This design was run with a modified .lib file in place of the original IHP SG13G2 PDK's. Gate delays, capacitances and power were changed (see the excerpt below), so these are not the results of the original IHP SG13G2. The PDK's .lef, .gds and wire RC files are unchanged.

File: config.mk
export PLATFORM = ihp-sg13g2
export DESIGN_NAME = mem_req_ctrl
export DESIGN_NICKNAME = d
export VERILOG_FILES = /design/src/rtl/mem_req_pkg.sv /design/src/rtl/mem_req_fifo.sv /design/src/rtl/mem_req_ctrl.sv
export SDC_FILE = /design/constraint.sdc
export NUM_CORES = 1
export LEC_CHECK = 0
export BUFFER_PORTS_ARGS = -buffer_cell sg13g2_buf_2
export CORE_MARGIN = 20
export CORE_UTILIZATION = 40
export CTS_CLUSTER_DIAMETER = 80
export DETAILED_ROUTE_END_ITERATION = 10
export LIB_FILES = /design/modified/sg13g2_stdcell_typ_1p20V_25C.lib
export SYNTH_ARGS = -nofsm -noshare
export SYNTH_HDL_FRONTEND = slang
export SYNTH_HIERARCHICAL = 1
export SYNTH_SLANG_ARGS = --single-unit
File: constraint.sdc
create_clock -name clk -period 2 [get_ports clk]
set_input_delay 0.4 -clock clk [delete_from_list [all_inputs] [get_ports clk]]
set_output_delay 0.4 -clock clk [all_outputs]
set_load 0.03 [all_outputs]
File: src/rtl/mem_req_pkg.sv
// Shared constants for the memory request controller: FSM encoding,
// memory mode pin values and default widths.
package mem_req_pkg;

  localparam int DEF_DW        = 32;
  localparam int DEF_AW        = 8;
  localparam int DEF_REQ_DEPTH = 4;

  typedef enum logic [1:0] {
    ST_IDLE  = 2'd0,
    ST_ISSUE = 2'd1,
    ST_RESP  = 2'd2
  } state_t;

  localparam logic MEM_MODE_READ  = 1'b1;
  localparam logic MEM_MODE_WRITE = 1'b0;

endpackage

File: src/rtl/mem_req_fifo.sv
// Small request FIFO with a combinational head word so the FSM can pop
// and latch the next operation in the same cycle.
module mem_req_fifo #(
  parameter int W     = 41,
  parameter int DEPTH = 4
) (
  input  logic         clk,
  input  logic         rst_n,
  input  logic         push,
  input  logic [W-1:0] din,
  input  logic         pop,
  output logic [W-1:0] dout,
  output logic         full,
  output logic         empty
);

  localparam int PW = $clog2(DEPTH);
  localparam logic [PW:0] FULL_CNT = (PW + 1)'(DEPTH);

  logic [W-1:0]  store_reg [DEPTH];
  logic [PW-1:0] wr_ptr_reg;
  logic [PW-1:0] rd_ptr_reg;
  logic [PW:0]   count_reg;
  logic          push_ok;
  logic          pop_ok;

  // A push while full is refused even if a pop happens in the same cycle.
  assign push_ok = push && !full;
  assign pop_ok  = pop && !empty;
  assign full    = (count_reg == FULL_CNT);
  assign empty   = (count_reg == '0);
  assign dout    = store_reg[rd_ptr_reg];

  always_ff @(posedge clk) begin
    if (push_ok) begin
      store_reg[wr_ptr_reg] <= din;
    end
  end

  always_ff @(posedge clk or negedge rst_n) begin
    if (!rst_n) begin
      wr_ptr_reg <= '0;
      rd_ptr_reg <= '0;
      count_reg  <= '0;
    end else begin
      if (push_ok) begin
        wr_ptr_reg <= wr_ptr_reg + 1'b1;
      end
      if (pop_ok) begin
        rd_ptr_reg <= rd_ptr_reg + 1'b1;
      end
      case ({push_ok, pop_ok})
        2'b10:   count_reg <= count_reg + 1'b1;
        2'b01:   count_reg <= count_reg - 1'b1;
        default: count_reg <= count_reg;
      endcase
    end
  end

endmodule

File: src/rtl/mem_req_ctrl.sv
// Request-side controller for a single-port memory: buffers requests,
// issues them one at a time and returns one response per request, in order.
module mem_req_ctrl
  import mem_req_pkg::*;
#(
  parameter int DW        = DEF_DW,
  parameter int AW        = DEF_AW,
  parameter int REQ_DEPTH = DEF_REQ_DEPTH
) (
  input  logic          clk,
  input  logic          rst_n,
  input  logic          req_valid,
  output logic          req_ready,
  input  logic          req_we,
  input  logic [AW-1:0] req_addr,
  input  logic [DW-1:0] req_wdata,
  output logic          rsp_valid,
  input  logic          rsp_ready,
  output logic          rsp_is_write,
  output logic [AW-1:0] rsp_addr,
  output logic [DW-1:0] rsp_rdata,
  output logic [AW-1:0] mem_addr,
  output logic [DW-1:0] mem_data_in,
  output logic          mem_mode,
  input  logic [DW-1:0] mem_data_out
);

  localparam int FW = DW + AW + 1;

  state_t        state_reg;
  logic          op_we_reg;
  logic [AW-1:0] op_addr_reg;
  logic [DW-1:0] op_wdata_reg;

  logic          rsp_valid_reg;
  logic          rsp_is_write_reg;
  logic [AW-1:0] rsp_addr_reg;
  logic [DW-1:0] rsp_rdata_reg;

  logic [FW-1:0] fifo_din;
  logic [FW-1:0] fifo_dout;
  logic          fifo_full;
  logic          fifo_empty;
  logic          fifo_pop;
  logic          head_we;
  logic [AW-1:0] head_addr;
  logic [DW-1:0] head_wdata;
  logic          issue_write;

  assign fifo_din = {req_we, req_addr, req_wdata};
  assign {head_we, head_addr, head_wdata} = fifo_dout;
  assign req_ready = !fifo_full;

  mem_req_fifo #(
    .W     (FW),
    .DEPTH (REQ_DEPTH)
  ) u_fifo (
    .clk   (clk),
    .rst_n (rst_n),
    .push  (req_valid),
    .din   (fifo_din),
    .pop   (fifo_pop),
    .dout  (fifo_dout),
    .full  (fifo_full),
    .empty (fifo_empty)
  );

  // Pop from IDLE, or straight out of RESP when the response is consumed.
  always_comb begin
    fifo_pop = 1'b0;
    if (!fifo_empty) begin
      if (state_reg == ST_IDLE) begin
        fifo_pop = 1'b1;
      end else if (state_reg == ST_RESP && rsp_ready) begin
        fifo_pop = 1'b1;
      end
    end
  end

  // Memory pins decode from state registers only, so the write strobe
  // drops the instant reset asserts and an in-flight write is abandoned.
  assign issue_write = (state_reg == ST_ISSUE) && op_we_reg;
  assign mem_mode    = issue_write ? MEM_MODE_WRITE : MEM_MODE_READ;
  assign mem_data_in = issue_write ? op_wdata_reg : '0;
  assign mem_addr    = op_addr_reg;

  always_ff @(posedge clk or negedge rst_n) begin
    if (!rst_n) begin
      state_reg        <= ST_IDLE;
      op_we_reg        <= 1'b0;
      op_addr_reg      <= '0;
      op_wdata_reg     <= '0;
      rsp_valid_reg    <= 1'b0;
      rsp_is_write_reg <= 1'b0;
      rsp_addr_reg     <= '0;
      rsp_rdata_reg    <= '0;
    end else begin
      case (state_reg)
        ST_IDLE: begin
          if (!fifo_empty) begin
            op_we_reg    <= head_we;
            op_addr_reg  <= head_addr;
            op_wdata_reg <= head_wdata;
            state_reg    <= ST_ISSUE;
          end
        end
        ST_ISSUE: begin
          rsp_valid_reg    <= 1'b1;
          rsp_is_write_reg <= op_we_reg;
          rsp_addr_reg     <= op_addr_reg;
          rsp_rdata_reg    <= op_we_reg ? '0 : mem_data_out;
          state_reg        <= ST_RESP;
        end
        ST_RESP: begin
          if (rsp_ready) begin
            rsp_valid_reg <= 1'b0;
            if (!fifo_empty) begin
              op_we_reg    <= head_we;
              op_addr_reg  <= head_addr;
              op_wdata_reg <= head_wdata;
              state_reg    <= ST_ISSUE;
            end else begin
              state_reg <= ST_IDLE;
            end
          end
        end
        default: state_reg <= ST_IDLE;
      endcase
    end
  end

  assign rsp_valid    = rsp_valid_reg;
  assign rsp_is_write = rsp_is_write_reg;
  assign rsp_addr     = rsp_addr_reg;
  assign rsp_rdata    = rsp_rdata_reg;

endmodule

File: ihp-sg13g2_excerpts/config.mk
# Some lines of ihp-sg13g2/config.mk
# The design's config.mk overrides what is set with ?=.
export DONT_USE_CELLS += \
sg13g2_lgcp_1 \
sg13g2_sighold \
sg13g2_slgcp_1 \
sg13g2_dfrbp_2
export IO_PLACER_V ?= Metal2
export IO_PLACER_H ?= Metal3
export MIN_ROUTING_LAYER    ?= Metal2
export MAX_ROUTING_LAYER    ?= Metal5
File: ihp-sg13g2_excerpts/tech.lef
# Some lines of ihp-sg13g2/lef/sg13g2_tech.lef
LAYER Metal2
  TYPE ROUTING ;
  DIRECTION VERTICAL ;
  PITCH 0.48 ;
  WIDTH 0.20 ;
END Metal2
LAYER Metal3
  TYPE ROUTING ;
  DIRECTION HORIZONTAL ;
  PITCH 0.42 ;
  WIDTH 0.20 ;
END Metal3
LAYER Metal4
  TYPE ROUTING ;
  DIRECTION VERTICAL ;
  PITCH 0.48 ;
  WIDTH 0.20 ;
END Metal4
LAYER Metal5
  TYPE ROUTING ;
  DIRECTION HORIZONTAL ;
  PITCH 0.42 ;
  WIDTH 0.20 ;
END Metal5
# Some lines of ihp-sg13g2/lef/sg13g2_stdcell.lef
SITE CoreSite
  CLASS CORE ;
  SIZE 0.48 BY 3.78 ;
END CoreSite
File: ihp-sg13g2_excerpts/setRC.tcl
# Some lines of ihp-sg13g2/setRC.tcl
# kohm/um and pF/um, for estimates until the routed wires are extracted.
set_layer_rc -layer Metal2 -resistance 2.53519E-03 -capacitance 1.69121E-04
set_layer_rc -layer Metal3 -resistance 1.54329E-03 -capacitance 1.82832E-04
set_layer_rc -layer Metal4 -resistance 6.31424E-04 -capacitance 1.66454E-04
set_layer_rc -layer Metal5 -resistance 6.84051E-04 -capacitance 8.57431E-05
set_wire_rc -signal -resistance 2.07259E-03 -capacitance 1.73072E-04
set_wire_rc -clock -resistance 2.48603E-03 -capacitance 1.44812E-04
File: ihp-sg13g2_excerpts/modified/cells.lib
/* modified .lib (not the original values) */
/* Excerpt of the modified library that the flow read. Cells: for some kinds of gate, the type with
   the most instances after synthesis of run 1. It also covers part of the worst setup path after
   synthesis of run 1. Some of that path's arcs have their delay table, with only the index points
   near the path's slews and loads. Further tables are examples, with their first few index points
   only. Everything else is left out. */
/* /design/modified/sg13g2_stdcell_typ_1p20V_25C.lib (modified) */
library (sg13g2_stdcell_typ_1p20V_25C) {
  delay_model : table_lookup;
  capacitive_load_unit (1,pf);
  leakage_power_unit : "1pW";
  time_unit : "1ns";
  voltage_unit : "1V";
  nom_voltage : 1.2;
  power_lut_template (POWER_7x7ds1) {
    variable_1 : input_transition_time;
    variable_2 : total_output_net_capacitance;
  }
  lu_table_template (TIMING_DELAY_7x7ds1) {
    variable_1 : input_net_transition;
    variable_2 : total_output_net_capacitance;
  }
  power_lut_template (passive_POWER_7x1ds1) {
    variable_1 : input_transition_time;
  }
  cell (sg13g2_a21oi_1) {
    area : 9.072;
    cell_leakage_power : 305.654;
    pin (Y) {
      direction : "output";
      function : "!((A1*A2)+B1)";
      timing () {
        related_pin : "A1";
        timing_sense : negative_unate;
        timing_type : combinational;
        cell_rise (TIMING_DELAY_7x7ds1) {
          index_1 ("0.0186, 0.0966, 0.174");
          index_2 ("0.001, 0.0234, 0.039");
          values ( \
            "0.0403428, 0.153685, 0.231113", \
            "0.0624771, 0.181599, 0.259392", \
            "0.0745935, 0.205069, 0.283852" \
          );
        }
      }
    }
    pin (A1) {
      direction : "input";
      capacitance : 0.0020796;
      rise_capacitance : 0.00206028;
      fall_capacitance : 0.00209892;
    }
    pin (A2) {
      direction : "input";
      capacitance : 0.00210415;
      rise_capacitance : 0.00213612;
      fall_capacitance : 0.00207218;
    }
    pin (B1) {
      direction : "input";
      capacitance : 0.00198602;
      rise_capacitance : 0.00203467;
      fall_capacitance : 0.00193738;
    }
  }
  cell (sg13g2_and2_1) {
    area : 9.072;
    cell_leakage_power : 239.441;
    pin (X) {
      direction : "output";
      function : "(A*B)";
      timing () {
        related_pin : "A";
        timing_sense : positive_unate;
        timing_type : combinational;
        cell_fall (TIMING_DELAY_7x7ds1) {
          index_1 ("0.0186, 0.0966");
          index_2 ("0.001, 0.0234, 0.039");
          values ( \
            "0.0716032, 0.142618, 0.186972", \
            "0.114221, 0.187006, 0.231539" \
          );
        }
      }
    }
    pin (A) {
      direction : "input";
      capacitance : 0.00216118;
      rise_capacitance : 0.00216271;
      fall_capacitance : 0.00215963;
    }
    pin (B) {
      direction : "input";
      capacitance : 0.0021557;
      rise_capacitance : 0.00220107;
      fall_capacitance : 0.00211033;
    }
  }
  cell (sg13g2_and4_2) {
    area : 16.3296;
    pin (X) {
      direction : "output";
      function : "(A*B*C*D)";
      timing () {
        related_pin : "D";
        timing_sense : positive_unate;
        timing_type : combinational;
        cell_rise (TIMING_DELAY_7x7ds1) {
          index_1 ("0.0186, 0.0966");
          index_2 ("0.001, 0.0468, 0.078");
          values ( \
            "0.213347, 0.339015, 0.399341", \
            "0.249682, 0.375823, 0.436549" \
          );
        }
      }
    }
    pin (A) {
      direction : "input";
      capacitance : 0.00201762;
      rise_capacitance : 0.00201021;
      fall_capacitance : 0.00202504;
    }
    pin (B) {
      direction : "input";
      capacitance : 0.00211869;
      rise_capacitance : 0.00215196;
      fall_capacitance : 0.00208543;
    }
    pin (C) {
      direction : "input";
      capacitance : 0.00211683;
      rise_capacitance : 0.00215797;
      fall_capacitance : 0.00207569;
    }
    pin (D) {
      direction : "input";
      capacitance : 0.00212254;
      rise_capacitance : 0.00217167;
      fall_capacitance : 0.0020734;
    }
  }
  cell (sg13g2_buf_16) {
    area : 45.36;
    pin (X) {
      direction : "output";
      function : "A";
      timing () {
        related_pin : "A";
        timing_sense : positive_unate;
        timing_type : combinational;
        cell_fall (TIMING_DELAY_7x7ds1) {
          index_1 ("0.0186, 0.0966, 0.174");
          index_2 ("0.001, 0.3744");
          values ( \
            "0.0574418, 0.1179", \
            "0.0911429, 0.152778", \
            "0.113519, 0.177012" \
          );
        }
      }
    }
    pin (A) {
      direction : "input";
      capacitance : 0.0150039;
      rise_capacitance : 0.0152555;
      fall_capacitance : 0.0147523;
    }
  }
  cell (sg13g2_buf_8) {
    area : 23.5872;
    cell_leakage_power : 1066.74;
    pin (X) {
      direction : "output";
      function : "A";
      timing () {
        related_pin : "A";
        timing_sense : positive_unate;
        timing_type : combinational;
        cell_fall (TIMING_DELAY_7x7ds1) {
          index_1 ("0.0186, 0.0966");
          index_2 ("0.001, 0.1872, 0.312");
          values ( \
            "0.0573671, 0.117011, 0.149515", \
            "0.0911802, 0.151925, 0.184483" \
          );
        }
      }
    }
    pin (A) {
      direction : "input";
      capacitance : 0.00753789;
      rise_capacitance : 0.00766379;
      fall_capacitance : 0.00741199;
    }
  }
  cell (sg13g2_dfrbpq_1) {
    area : 48.9888;
    cell_leakage_power : 724.933;
    pin (Q) {
      direction : "output";
      function : "IQ";
      timing () {
        related_pin : "CLK";
        timing_sense : non_unate;
        timing_type : rising_edge;
        cell_rise (TIMING_DELAY_7x7ds1) {
          index_1 ("0.0186, 0.0966");
          index_2 ("0.001, 0.0234");
          values ( \
            "0.148496, 0.210478", \
            "0.184189, 0.246717" \
          );
        }
      }
    }
    pin (CLK) {
      direction : "input";
      capacitance : 0.00196647;
      rise_capacitance : 0.00210824;
      fall_capacitance : 0.00180108;
      internal_power () {
        rise_power (passive_POWER_7x1ds1) {
          index_1 ("0.0186, 0.0966");
          values ( \
            "0.0163493, 0.0157775" \
          );
        }
      }
    }
    pin (D) {
      direction : "input";
      capacitance : 0.00100793;
      rise_capacitance : 0.00100077;
      fall_capacitance : 0.0010151;
    }
    pin (RESET_B) {
      direction : "input";
      capacitance : 0.00361153;
      rise_capacitance : 0.00361858;
      fall_capacitance : 0.00360565;
    }
    ff (IQ,IQN) {
      clear : "RESET_B'";
      clocked_on : "CLK";
      next_state : "D";
    }
  }
  cell (sg13g2_inv_1) {
    area : 5.4432;
    cell_leakage_power : 103.325;
    pin (Y) {
      direction : "output";
      function : "!(A)";
      timing () {
        related_pin : "A";
        timing_sense : negative_unate;
        timing_type : combinational;
        cell_rise (TIMING_DELAY_7x7ds1) {
          index_1 ("0.0186, 0.0966, 0.174");
          index_2 ("0.001, 0.0234");
          values ( \
            "0.0285849, 0.118007", \
            "0.0553684, 0.177057", \
            "0.0687484, 0.223832" \
          );
        }
      }
    }
    pin (A) {
      direction : "input";
      capacitance : 0.00263805;
      rise_capacitance : 0.00268566;
      fall_capacitance : 0.00259045;
    }
  }
  cell (sg13g2_mux2_1) {
    area : 18.144;
    cell_leakage_power : 298.07;
    pin (X) {
      direction : "output";
      function : "(!S*A0)+(S*A1)";
      timing () {
        related_pin : "A0";
        timing_sense : positive_unate;
        timing_type : combinational;
        cell_rise (TIMING_DELAY_7x7ds1) {
          index_1 ("0.0186, 0.0966, 0.174");
          index_2 ("0.001, 0.0234");
          values ( \
            "0.087094, 0.164946", \
            "0.126244, 0.204463", \
            "0.152886, 0.232089" \
          );
        }
      }
      internal_power () {
        related_pin : "S";
        rise_power (POWER_7x7ds1) {
          index_1 ("0.0186, 0.0966");
          index_2 ("0.001, 0.0234, 0.039");
          values ( \
            "0.0131613, 0.0137132, 0.0137531", \
            "0.0130289, 0.0135528, 0.0136374" \
          );
        }
      }
    }
    pin (A0) {
      direction : "input";
      capacitance : 0.00197419;
      rise_capacitance : 0.00200434;
      fall_capacitance : 0.00194404;
    }
    pin (A1) {
      direction : "input";
      capacitance : 0.00204807;
      rise_capacitance : 0.0020781;
      fall_capacitance : 0.00201805;
    }
    pin (S) {
      direction : "input";
      capacitance : 0.00358572;
      rise_capacitance : 0.00361858;
      fall_capacitance : 0.00355286;
    }
  }
  cell (sg13g2_nand2_1) {
    area : 7.2576;
    cell_leakage_power : 116.181;
    pin (Y) {
      direction : "output";
      function : "!(A*B)";
      internal_power () {
        related_pin : "B";
        rise_power (POWER_7x7ds1) {
          index_1 ("0.0186, 0.0966, 0.174");
          index_2 ("0.001, 0.0234, 0.039");
          values ( \
            "0.00276214, 0.00297105, 0.0029361", \
            "0.00254612, 0.00277829, 0.00278565", \
            "0.00271086, 0.00269097, 0.00274352" \
          );
        }
      }
    }
    pin (A) {
      direction : "input";
      capacitance : 0.00279935;
      rise_capacitance : 0.00283981;
      fall_capacitance : 0.00275889;
    }
    pin (B) {
      direction : "input";
      capacitance : 0.00288878;
      rise_capacitance : 0.00300315;
      fall_capacitance : 0.00277439;
    }
  }
  cell (sg13g2_nand2b_2) {
    area : 14.5152;
    pin (Y) {
      direction : "output";
      function : "!(!A_N*B)";
      timing () {
        related_pin : "A_N";
        timing_sense : positive_unate;
        timing_type : combinational;
        cell_fall (TIMING_DELAY_7x7ds1) {
          index_1 ("0.0186, 0.0966");
          index_2 ("0.001, 0.0468");
          values ( \
            "0.0951614, 0.212703", \
            "0.138297, 0.256093" \
          );
        }
      }
    }
    pin (A_N) {
      direction : "input";
      capacitance : 0.00213369;
      rise_capacitance : 0.00216513;
      fall_capacitance : 0.00210226;
    }
    pin (B) {
      direction : "input";
      capacitance : 0.00544719;
      rise_capacitance : 0.00553713;
      fall_capacitance : 0.00535725;
    }
  }
  cell (sg13g2_nor2_1) {
    area : 7.2576;
    cell_leakage_power : 214.772;
    pin (Y) {
      direction : "output";
      function : "!(A+B)";
    }
    pin (A) {
      direction : "input";
      capacitance : 0.0022501;
      rise_capacitance : 0.00222901;
      fall_capacitance : 0.00227119;
    }
    pin (B) {
      direction : "input";
      capacitance : 0.0021601;
      rise_capacitance : 0.00221465;
      fall_capacitance : 0.00210555;
    }
  }
  cell (sg13g2_nor2b_1) {
    area : 9.072;
    pin (Y) {
      direction : "output";
      function : "!(A+!B_N)";
      timing () {
        related_pin : "A";
        timing_sense : negative_unate;
        timing_type : combinational;
        cell_rise (TIMING_DELAY_7x7ds1) {
          index_1 ("0.0186, 0.0966");
          index_2 ("0.001, 0.0234, 0.039");
          values ( \
            "0.0324962, 0.154641, 0.237596", \
            "0.0535938, 0.187091, 0.270152" \
          );
        }
      }
    }
    pin (A) {
      direction : "input";
      capacitance : 0.00216338;
      rise_capacitance : 0.00221806;
      fall_capacitance : 0.00210869;
    }
    pin (B_N) {
      direction : "input";
      capacitance : 0.00167679;
      rise_capacitance : 0.00169914;
      fall_capacitance : 0.00165445;
    }
  }
  cell (sg13g2_nor3_1) {
    area : 9.072;
    pin (Y) {
      direction : "output";
      function : "!(A+B+C)";
      timing () {
        related_pin : "C";
        timing_sense : negative_unate;
        timing_type : combinational;
        cell_fall (TIMING_DELAY_7x7ds1) {
          index_1 ("0.0186, 0.0966, 0.174");
          index_2 ("0.001, 0.0234");
          values ( \
            "0.021955, 0.0674424", \
            "0.0436295, 0.109888", \
            "0.0550255, 0.141484" \
          );
        }
      }
    }
    pin (A) {
      direction : "input";
      capacitance : 0.00222813;
      rise_capacitance : 0.0021979;
      fall_capacitance : 0.00225835;
    }
    pin (B) {
      direction : "input";
      capacitance : 0.00223647;
      rise_capacitance : 0.00222936;
      fall_capacitance : 0.00224359;
    }
    pin (C) {
      direction : "input";
      capacitance : 0.00214508;
      rise_capacitance : 0.00220237;
      fall_capacitance : 0.00208779;
    }
  }
  cell (sg13g2_o21ai_1) {
    area : 9.072;
    cell_leakage_power : 212.755;
    pin (Y) {
      direction : "output";
      function : "!((A1+A2)*B1)";
      timing () {
        related_pin : "A1";
        timing_sense : negative_unate;
        timing_type : combinational;
        cell_rise (TIMING_DELAY_7x7ds1) {
          index_1 ("0.0186, 0.0966, 0.174");
          index_2 ("0.001, 0.0234");
          values ( \
            "0.082215, 0.275061", \
            "0.117278, 0.314919", \
            "0.140077, 0.349031" \
          );
        }
      }
    }
    pin (A1) {
      direction : "input";
      capacitance : 0.00350641;
      rise_capacitance : 0.00360275;
      fall_capacitance : 0.00341008;
    }
    pin (A2) {
      direction : "input";
      capacitance : 0.00347422;
      rise_capacitance : 0.00366864;
      fall_capacitance : 0.00327981;
    }
    pin (B1) {
      direction : "input";
      capacitance : 0.00333802;
      rise_capacitance : 0.0034316;
      fall_capacitance : 0.00324443;
    }
  }
  cell (sg13g2_tiehi) {
    area : 7.2576;
    cell_leakage_power : 135.294;
    pin (L_HI) {
      direction : "output";
      function : "1";
    }
  }
  cell (sg13g2_xnor2_1) {
    area : 14.5152;
    cell_leakage_power : 264.883;
    pin (Y) {
      direction : "output";
      function : "!(A^B)";
      timing () {
        related_pin : "A";
        timing_sense : non_unate;
        timing_type : combinational;
        cell_rise (TIMING_DELAY_7x7ds1) {
          index_1 ("0.0186, 0.0966");
          index_2 ("0.001, 0.0234, 0.039");
          values ( \
            "0.0712589, 0.244204, 0.362015", \
            "0.107339, 0.286344, 0.404631" \
          );
        }
      }
    }
    pin (A) {
      direction : "input";
      capacitance : 0.00573423;
      rise_capacitance : 0.00576808;
      fall_capacitance : 0.00570037;
    }
    pin (B) {
      direction : "input";
      capacitance : 0.00519008;
      rise_capacitance : 0.0052118;
      fall_capacitance : 0.00516835;
    }
  }
}
Results with the modified .lib:
### Cells and area after synthesis of run 1, for the excerpt's cell types

Cells by type:

| cell | number | total area (µm²) |
|---|---|---|
| dfrbpq_1 | 256 | 12,541.1 |
| mux2_1 | 213 | 3,864.7 |
| nand2_1 | 68 | 493.5 |
| o21ai_1 | 36 | 326.6 |
| and2_1 | 35 | 317.5 |
| buf_8 | 16 | 377.4 |
| buf_16 | 10 | 453.6 |
| a21oi_1 | 5 | 45.4 |
| inv_1 | 5 | 27.2 |
| nor2_1 | 4 | 29.0 |
| xnor2_1 | 3 | 43.5 |
| nor2b_1 | 3 | 27.2 |
| nor3_1 | 3 | 27.2 |
| and4_2 | 1 | 16.3 |
| nand2b_2 | 1 | 14.5 |
| tiehi | 1 | 7.3 |
| types not in the excerpt (15) | 87 | 2,010.4 |
| all cells | 747 | 20,622.5 |

### Cell delays on the worst setup path before layout of run 1

Ideal clock, no wire load.

| start of the path | value |
|---|---|
| kind | input port to flip-flop |
| input arrival | 0.4000 ns |

Arcs:

| cell | pins | edge in and out | input transition (ns) | load capacitance (pF) | cell delay (ns) |
|---|---|---|---|---|---|
| nand2b_2 | A_N->Y | fall->fall | 0.0000 | 0.0076 | 0.1018 |
| and2_1 | A->X | fall->fall | 0.0481 | 0.0074 | 0.1082 |
| buf_8 | A->X | fall->fall | 0.0436 | 0.0661 | 0.0892 |
| buf_16 | A->X | fall->fall | 0.0370 | 0.0339 | 0.0707 |
| buf_1 | A->X | fall->fall | 0.0209 | 0.0265 | 0.1054 |
| nor2b_1 | A->Y | fall->rise | 0.0810 | 0.0065 | 0.0818 |
| and4_2 | D->X | rise->rise | 0.0759 | 0.0022 | 0.2433 |
| nor3_1 | C->Y | rise->fall | 0.0512 | 0.0010 | 0.0310 |

| at the end point | value |
|---|---|
| arrival time | 1.2315 ns |
| required time | 1.8876 ns |
| slack | 0.6561 ns |

Results with the modified .lib:
==> results_dict.tcl, run 1 <==
set metrics [dict create \
    yosysWarningCount 4 \
    final_antenna_net_count 0 \
    rrSetupSlack_ns 0.49 \
    setup_violations 0 \
    status "finished, final reports clean" \
    min_from "state_reg[0]" \
    min_path_type "reg2reg" \
    ctsResizeCount 0 \
    cts_tree "done" \
    layout_common_cells "dfrbpq_1 (256), mux2_1 (213), buf_2 (175)" \
    end_kind "output pin" \
    grt_max_degree 9 \
    power_density_nw_per_um2 1160 \
    track_usage_pct 6.64 \
    critPathLaunchType "flip-flop" \
    synth_cell_types 31 \
    drive_gt1_share_pct 20.6 \
    rows 59 \
    slew_viol_final 0 \
    wl_metal3_um 17600 \
    crit_required_ns 1.60 \
    clockRootBuffer "buf_8" \
    drv_fanout 0 \
    synthCells 747 \
    grt_pass1_vias 7381 \
    place_congestion 0.591 \
    min_path_cells 2 \
    dpl.hpwl_um 27200 \
    period_share_pct 85.2 \
    drtIter0Drc 231 \
    tapCellCount 0 \
    vias_per_cell 5.65 \
    start_util_pct 40.8 \
    postCtsSetupRepairBufs 0 \
    fill_cells 2717 \
    syn_to_final_growth_pct 21.1 \
    post-route-min-period_ns 1.70 \
    ys_seq_area_share_pct 60.8 \
    setup_slack_ns 0.297 \
    drc_errors 0 \
    netlist_area_um2 20600 \
    p_leak_uw 3.88 \
    hold_violations 0 \
    timing.fmax_ghz 0.587 \
    wirelength_metal2_um 18700 \
    syn_area_per_cell_um2 27.6 \
    clk_pin_slew_ns 0.02 \
    die_h_um 267 \
    worstPathArrival_ns 1.30 \
    wl_per_cell_um 31.4 \
    finalWirelength_um 36400 \
    port_buffers 160 \
    clkSinkCount 256 \
    grt_pass1_wl_um 54600 \
    core_um2 50500 \
    pre_cts_slack_ns 0.432 \
    dr.pass1.iters 4 \
    r2r_end "u_fifo/store_reg[2][14]" \
    reg2reg_from "u_fifo/count_reg[0]" \
    worstRegToRegCells 7 \
    max-cap-violations 0 \
    skew_ns 0.00738 \
    ctsHoldBuffers 0 \
    cp_max_fo 8 \
    vias 6536 \
    min_to "rsp_valid" \
    tightest_slew_ns 0.341 \
    num_io_pins 161 \
    die_area_um2 71300 \
    clock_latency_ns 0.26 \
    layout_commonest_cell "dfrbpq_1" \
    layout.nets 1226 \
    cts_htree_levels 3 \
    finalSetupTns_ns 0 \
    wl_metal4_um 112 \
    crit_type "reg2out" \
    rsz0062_at_grt "false" \
    cts-buffers-inserted 42 \
    irDropWorstVdd_mv 8.21 \
    slew_headroom_pct 86.4 \
    grt-ovfl-total 0 \
    largest_reg_flops 164 \
    antenna_found_initial 0 \
    clock_path_buffers 3 \
    dieWidth_um 267 \
    synth-seq-cells 256 \
    diodes 0 \
]
worst max-delay path by stage:
stage / start / end / cells past startpoint
finish: state_reg[1] / mem_data_in[15] / 7
global route: state_reg[1] / mem_data_in[17] / 7
CTS: state_reg[1] / mem_data_in[0] / 6
detailed placement: state_reg[1] / mem_data_in[0] / 6
global placement: state_reg[1] / mem_data_in[0] / 6
floorplan: rsp_ready / u_fifo/count_reg[2] / 8
area by class of cell:
| cell class | count | area (um^2) | area share [%] |
|---|---|---|---|
| multi-input combinational | 430 | 6970 | 27.9 |
| sequential | 256 | 12500 | 50.2 |
| tie | 164 | 1190 | 4.76 |
| timing repair buffer | 249 | 2180 | 8.73 |
| clock buffer | 51 | 2060 | 8.24 |
| clock inverter | 1 | 7.26 | 0.0291 |
| inverter | 6 | 34.5 | 0.138 |
cell usage after synthesis:
library cell,instances,area (um^2)
dfrbpq_1,256,12500
mux2_1,213,3860
nand2_1,68,494
mux4_1,41,1560
o21ai_1,36,327
and2_1,35,318
buf_2,16,145
buf_8,16,377
buf_1,11,79.8
buf_16,10,454
a21oi_1,5,45.4
inv_1,5,27.2
nand2b_1,4,36.3
nor2_1,4,29.0
nor2b_1,3,27.2
nor3_1,3,27.2
xnor2_1,3,43.5
a21o_1,2,25.4
nand3_1,2,18.1
nand3b_1,2,25.4
nor2_2,2,21.8
a21oi_2,1,14.5
and4_1,1,14.5
and4_2,1,16.3
buf_4,1,14.5
inv_2,1,7.26
mux2_2,1,20.0
nand2_2,1,10.9
nand2b_2,1,14.5
tiehi,1,7.26
xor2_1,1,14.5
critical path: stages (launching register included):
cell and delay [ns]:
dfrbpq_1 0.18, nand2b_1 0.21, nor2_2 0.10, buf_8 0.09, buf_1 0.08, buf_1 0.13
and2_1 0.14, buf_2 0.10
metrics by stage:
stage	area, um^2	instances	hold WS (ns)	utilization, %	total power [uW]
floorplan	21800	910	0.249	-	22600
global placement	22900	1104	0.259	45.3	23600
detailed placement	22900	1104	0.270	45.3	23700
CTS	25000	1156	0.277	49.4	29200
global route	25000	1157	0.289	49.4	30000
finish	25000	1157	0.275	49.4	29100
where the power goes:
group / switching (uW) / internal, uW
Clock: 1350 / 4080
Sequential: 760 / 15600
Combinational: 2370 / 4920
Total: 4480 / 24600
routing by layer:
metal   track usage, %  vias to the layer above  part of all wire (%)
Metal3            11.7                       22                    48
Metal5               0                        -                     0
Metal4               0                        0                  0.31
Metal2            15.1                     2963                    51
Metal1               -                     3551                     -
cell families after synthesis:
logic type	count (synthesis)	share of synthesized area (%)
flip-flops	256	60.8
multiplexers	255	26.4
AND/OR/NAND/NOR	127	5.10
buffers and inverters	60	5.36
AO/OA/AOI/OAI	44	2.00
XOR/XNOR	4	0.282
other	1	0.0352
No activity file was read; power rests on OpenSTA's default activity.
==> inputs of run 2 (changes only) <==
--- a/config.mk
+++ b/config.mk
@@ -5,7 +5,9 @@
 export SDC_FILE = /design/constraint.sdc
 export NUM_CORES = 1
 export LEC_CHECK = 0
+export ABC_AREA = 1
 export BUFFER_PORTS_ARGS = -buffer_cell sg13g2_buf_2
+export CORE_ASPECT_RATIO = 1.2
 export CORE_MARGIN = 20
 export CORE_UTILIZATION = 40
 export CTS_CLUSTER_DIAMETER = 80
Results with the modified .lib:
==> run 2 against run 1 <==
  * Design area increased by 12%
  * Largest power group unchanged
  * Critical path type unchanged
  * Highest routed layer is now Metal5
  * Critical endpoint is now mem_data_in[18]
  * Clock skew increased by 0.0014 ns
  * Wire length increased by 21%
  * Critical path depth decreased by 1
  * Final cell count increased by 60%
  * Clock-buffer cell count unchanged
  * Non-clock buffer count increased by 62
==> results_dict.tcl, run 2 <==
set metrics [dict create \
    status "finished, final reports clean" \
    die_area_um2 80700 \
    grt-ovfl-total 0 \
    skew_ns 0.00877 \
    clk_pin_slew_ns 0.02 \
    combPwrFrac_pct 25.9 \
    clockRootBuffer "buf_8" \
    vias_per_cell 5.28 \
    clkSinkCount 256 \
    netlist_area_um2 23800 \
    synth-seq-cells 256 \
    p_seq_share_pct 55.0 \
    dieWidth_um 263 \
    rrSetupSlack_ns 0.61 \
    cts_htree_levels 3 \
    min_path_cells 2 \
    yosysWarningCount 4 \
    timing.fmax_ghz 0.633 \
    drv_fanout 0 \
    critPathLaunchType "flip-flop" \
    end_kind "output pin" \
    post-route-min-period_ns 1.58 \
    cts_tree "done" \
    min_path_type "reg2reg" \
    p_int_uw 22300 \
    largest_reg_flops 164 \
    crit_chain "nor2b_2 > nand2_2 > buf_4 > buf_1 > nor2_2 > buf_2" \
    place_congestion 0.538 \
    setup_violations 0 \
    slew_viol_final 0 \
    worst-path-stages 6 \
    drive_gt1_share_pct 29.2 \
    p_clk_share_pct 19.2 \
    clock_latency_ns 0.27 \
    wirelength_metal2_um 23700 \
    clock_path_buffers 3 \
    syn_to_final_growth_pct 17.8 \
    slew_headroom_pct 89.6 \
    postCtsSetupRepairBufs 0 \
    post_dp_cell_area_um2 26000 \
    dpl.hpwl_um 34900 \
    wl_metal3_um 19500 \
    total_power_uw 28200 \
    rsz0062_at_grt "false" \
    synth_most_common_cell "dfrbpq_1" \
    fin_area_um2 28100 \
    final_antenna_net_count 0 \
    finalWirelength_um 44100 \
    min_to "rsp_addr[7]" \
    syn_area_per_cell_um2 16.7 \
    port_buffers 160 \
    crit_required_ns 1.60 \
    grt_max_degree 9 \
    synth_top_area_cell "dfrbpq_1" \
    synth_cell_types 25 \
    switching_power_uw 5880 \
    hold_violations 0 \
    diodes 0 \
    drtIter0Drc 409 \
    layout_common_cells "dfrbpq_1 (256), inv_1 (255), buf_2 (169)" \
    num_io_pins 161 \
    cp_slowest_stage_delay_ns 0.19 \
    reg2reg_from "u_fifo/rd_ptr_reg[0]" \
    power_density_nw_per_um2 1000 \
    period_share_pct 78.9 \
    dr.pass1.iters 5 \
    grt_pass1_wl_um 68700 \
    start_util_pct 40.5 \
    rows 70 \
    core_um2 58800 \
    worstRegToRegCells 8 \
    synthCells 1424 \
    layout_commonest_cell "dfrbpq_1" \
    irDropWorstVdd_mv 13.9 \
    tapCellCount 0 \
    critPathBufInv 3 \
    synth_top_flop_cell "dfrbpq_1" \
    ctsResizeCount 0 \
    max-cap-violations 0 \
    critPathSlowestCell "dfrbpq_1" \
    worstPathArrival_ns 1.18 \
    wl_per_cell_um 23.8 \
    layout.nets 1924 \
    grt_pass1_vias 10400 \
    die_h_um 307 \
    track_usage_pct 7.20 \
    p_leak_uw 4.68 \
    finalSetupTns_ns 0 \
    crit_type "reg2out" \
    cp_max_fo 8 \
    antenna_found_initial 0 \
    synth_top_area_share_pct 52.7 \
    fin_util_pct 47.7 \
    netlist_top_cells_count "dfrbpq_1 (256), inv_1 (255), a21oi_2 (164)" \
    switching_share_pct 20.8 \
    yosys-top-cells-area "dfrbpq_1 (53%), a21oi_2 (10%), nor2_2 (6.9%)" \
    cp_top_family "buffers and inverters" \
    cts-buffers-inserted 42 \
    vias 9789 \
    ys_seq_area_share_pct 52.7 \
    min_from "rsp_addr[7]" \
    wl_metal4_um 849 \
    tightest_slew_ns 0.260 \
    r2r_end "op_wdata_reg[9]" \
    drc_errors 0 \
    ctsHoldBuffers 0 \
]
## run 2: power by group through the flow
stage	clock network, uW	logic (uW)	registers (uW)
final	5400	7290	15500
after global routing	5650	8180	15700
after CTS	5470	7400	15500
after detailed placement	0	7360	15600
after global placement	0	7200	15500
after floorplan	0	5430	15800
## run 2: worst register-to-register path, stage delays in order, from the launching register on
cell,delay (ns)
dfrbpq_1,0.21
inv_1,0.24
buf_1,0.20
buf_2,0.14
buf_1,0.16
nand2_1,0.08
a22oi_1,0.11
nor3_1,0.06
nor2_1,0.06
## run 2: logic make-up (layout without fill, tap and decap cells)
kind of cell    count (synthesis)  in the layout  synth area share [%]
simple gates                  443            443                  16.6
flops                         256            256                  52.7
buf+inv                       354            622                  12.5
other cells                     1            164                0.0305
xor+xnor                        2              2                 0.122
compound gates                368            368                  18.1
## run 2: worst max-delay path by stage
stage                                         end  slack [ns]    startpoint
after floorplan               u_fifo/count_reg[1]        0.84     rsp_ready
after global placement    u_fifo/store_reg[0][10]        0.47     req_valid
after detailed placement  u_fifo/store_reg[2][14]        0.42     req_valid
after CTS                         mem_data_in[18]        0.34  state_reg[0]
after global routing              mem_data_in[15]        0.26  state_reg[0]
final                             mem_data_in[18]        0.42  state_reg[0]
## run 2: routing by layer
metal | up-vias | global-route usage [%] | share of wire (%)
Metal1 | 5372 | - | -
Metal2 | 4285 | 17.8 | 54
Metal3 | 130 | 11.5 | 44
Metal4 | 2 | 0.140 | 1.9
Metal5 | - | 0 | 0.077
## run 2: area by class of cell
class                      count  area, um^2
clock buffer                  51        2040
clock inverter                 1        10.9
fill                        3477       30700
inverter                     259        1420
multi-input combinational    813        8280
sequential                   256       12500
tie                          164        1190
timing repair buffer         311        2580
## run 2: per-stage QoR
stage | setup WS [ns] | hold WS [ns] | cells
2_1_floorplan | 0.839 | 0.251 | 1587
6_report | 0.421 | 0.271 | 1855
3_5_place_dp | 0.423 | 0.262 | 1803
5_1_grt | 0.255 | 0.258 | 1855
3_3_place_gp | 0.466 | 0.260 | 1803
4_1_cts | 0.344 | 0.254 | 1855
==> inputs of run 3 (changes only) <==
--- a/config.mk
+++ b/config.mk
@@ -5,7 +5,7 @@
 export SDC_FILE = /design/constraint.sdc
 export NUM_CORES = 1
 export LEC_CHECK = 0
-export ABC_AREA = 1
+export ABC_AREA = 0
 export BUFFER_PORTS_ARGS = -buffer_cell sg13g2_buf_2
 export CORE_ASPECT_RATIO = 1.2
 export CORE_MARGIN = 20
==> constraint.sdc (replaced) <==
create_clock -name clk -period 1.5 [get_ports clk]
set_input_delay 0.3 -clock clk [delete_from_list [all_inputs] [get_ports clk]]
set_output_delay 0.3 -clock clk [all_outputs]
set_load 0.03 [all_outputs]
Results with the modified .lib:
==> run 3 against run 2 <==
  * Clock skew shrank 0.0028 ns
  * Non-clock buffer count shrank 50
  * Via count shrank 33%
  * Register-to-register slack lost 0.38 ns
  * Power grew 38%
  * Clock power grew 33%
  * Flip-flop and latch count is the same
  * Wire length shrank 18%
  * Critical path depth is the same
  * Combinational power grew 36%
  * Core utilization grew 2.1 points
  * Sequential power grew 41%
==> results_dict.tcl, run 3 (synthesis results as in run 1) <==
set metrics [dict create \
    status "finished, final reports clean" \
    cts-buffers-inserted 42 \
    rows 65 \
    ctsHoldBuffers 0 \
    setup_violations 0 \
    finalWirelength_um 36000 \
    hold_violations 0 \
    finalHoldWorstSlack_ns 0.227 \
    grt_pass1_wl_um 54100 \
    die_h_um 289 \
    clkSinkCount 256 \
    start_util_pct 40.6 \
    instances_no_fill 1168 \
    skew_ns 0.00597 \
    tightest_slew_ns 0.254 \
    drv_fanout 0 \
    place_congestion 0.547 \
    cts_htree_levels 3 \
    drive_gt1_share_pct 22.0 \
    dieWidth_um 247 \
    clk_pin_slew_ns 0.02 \
    critPathLaunchType "flip-flop" \
    diodes 0 \
    cp_top_family "simple AND/OR/NAND/NOR gates" \
    layout_common_cells "dfrbpq_1 (255), mux2_1 (213), buf_2 (168)" \
    slew_headroom_pct 89.9 \
    num_io_pins 161 \
    irDropWorstVdd_mv 27.9 \
    final_antenna_net_count 0 \
    period_share_pct 92.9 \
    wl_per_cell_um 30.8 \
    rrSetupSlack_ns 0.23 \
    cts_tree "done" \
    cp_common_cell "buf_8" \
    max-cap-violations 0 \
    vias 6601 \
    drtIter0Drc 238 \
    largest_reg_flops 164 \
    cp_slowest_stage_delay_ns 0.18 \
    crit_type "reg2out" \
    critPathLaunch "state_reg[1]" \
    reg2reg_from "state_reg[1]" \
    worstRegToRegCells 7 \
    cp_max_fo 7 \
    grt-ovfl-total 0 \
    grt_max_degree 9 \
    rsz0062_at_grt "true" \
    layout_commonest_cell "dfrbpq_1" \
    power_density_nw_per_um2 1540 \
    dp_cells 1116 \
    p_leak_uw 3.89 \
    port_buffers 160 \
    crit_end "mem_data_in[21]" \
    crit_chain "nand2b_1 > nor2_2 > buf_8 > buf_4 > and2_2 > buf_8" \
    core_um2 50800 \
    critPathSlowestCell "dfrbpq_2" \
    vias_per_cell 5.65 \
    timing.fmax_ghz 0.717 \
    antenna_found_initial 0 \
    clockRootBuffer "buf_8" \
    drc_errors 0 \
    track_usage_pct 6.58 \
    crit_required_ns 1.20 \
    clock_path_buffers 3 \
    dr.pass1.iters 4 \
    min_path_type "in2reg" \
    end_kind "output pin" \
    die_area_um2 71400 \
    worst-path-stages 6 \
    post-route-min-period_ns 1.39 \
    layout.nets 1238 \
    tapCellCount 0 \
    clock_latency_ns 0.26 \
    syn_to_final_growth_pct 22.8 \
    worstPathArrival_ns 1.09 \
    grt_pass1_vias 7477 \
    slew_viol_final 0 \
    r2r_end "rsp_addr[6]" \
    critPathBufInv 3 \
    dpl.hpwl_um 27200 \
]
-- run 3: cell type report --
type                    instances  area (um^2)
multi-input cells             430         6980
clock inverters                 1         10.9
clock buffers                  50         2040
flip-flops and latches        256        12500
inverters                       6         38.1
fillers                      2724        25500
tie cells                     164         1190
repair buffers                261         2510
-- run 3: worst min-delay path by stage --
stage / from / end / cells after the start
CTS: mem_data_out[0] / rsp_rdata[0] / 3
floorplan: state_reg[0] / rsp_valid / 2
detailed placement: rsp_is_write / rsp_is_write / 1
global placement: state_reg[0] / rsp_valid / 2
global route: mem_data_out[0] / rsp_rdata[0] / 3
finish: mem_data_out[0] / rsp_rdata[0] / 3
-- run 3: timing repair --
action | in CTS | in global routing
endpoints found under the setup margin | 20 | 27
setup buffers | 0 | 1
resized for setup | 4 | 35
pin swaps | 0 | 9
endpoints found under the hold margin | 0 | 0
-- run 3: layer usage --
metal	global-route usage, %	up-vias	routed length, um
Metal2	15.5	2987	18600
Metal4	0	0	219
Metal1	-	3580	-
Metal3	11.2	34	17100
Metal5	0	-	0
-- run 3: through the flow --
stage / total power, uW / worst slack (ns) / setup TNS [ns] / instance area [um^2] / util, %
floorplan: 30100 / 0.243 / 0 / 21800 / -
global placement: 31600 / 0.244 / 0 / 23000 / 45.3
detailed placement: 31800 / 0.231 / 0 / 23000 / 45.3
CTS: 39000 / 0.0309 / 0 / 25100 / 49.4
global route: 40200 / -0.00942 / -0.0295 / 25300 / 49.8
finish: 38900 / 0.106 / 0 / 25300 / 49.8
-- run 3: power by group --
group	total, uW	internal, uW	switching, uW
Clock	7190	5410	1780
Combinational	9940	6840	3100
Sequential	21800	20800	1050
-- run 3: worst register-to-register path, stage delays in order, from the launching register on --
cell and delay [ns]:
dfrbpq_2 0.19, nand2b_1 0.10, buf_1 0.07, buf_1 0.12, buf_1 0.16, buf_1 0.16, buf_1 0.17, mux2_1 0.21
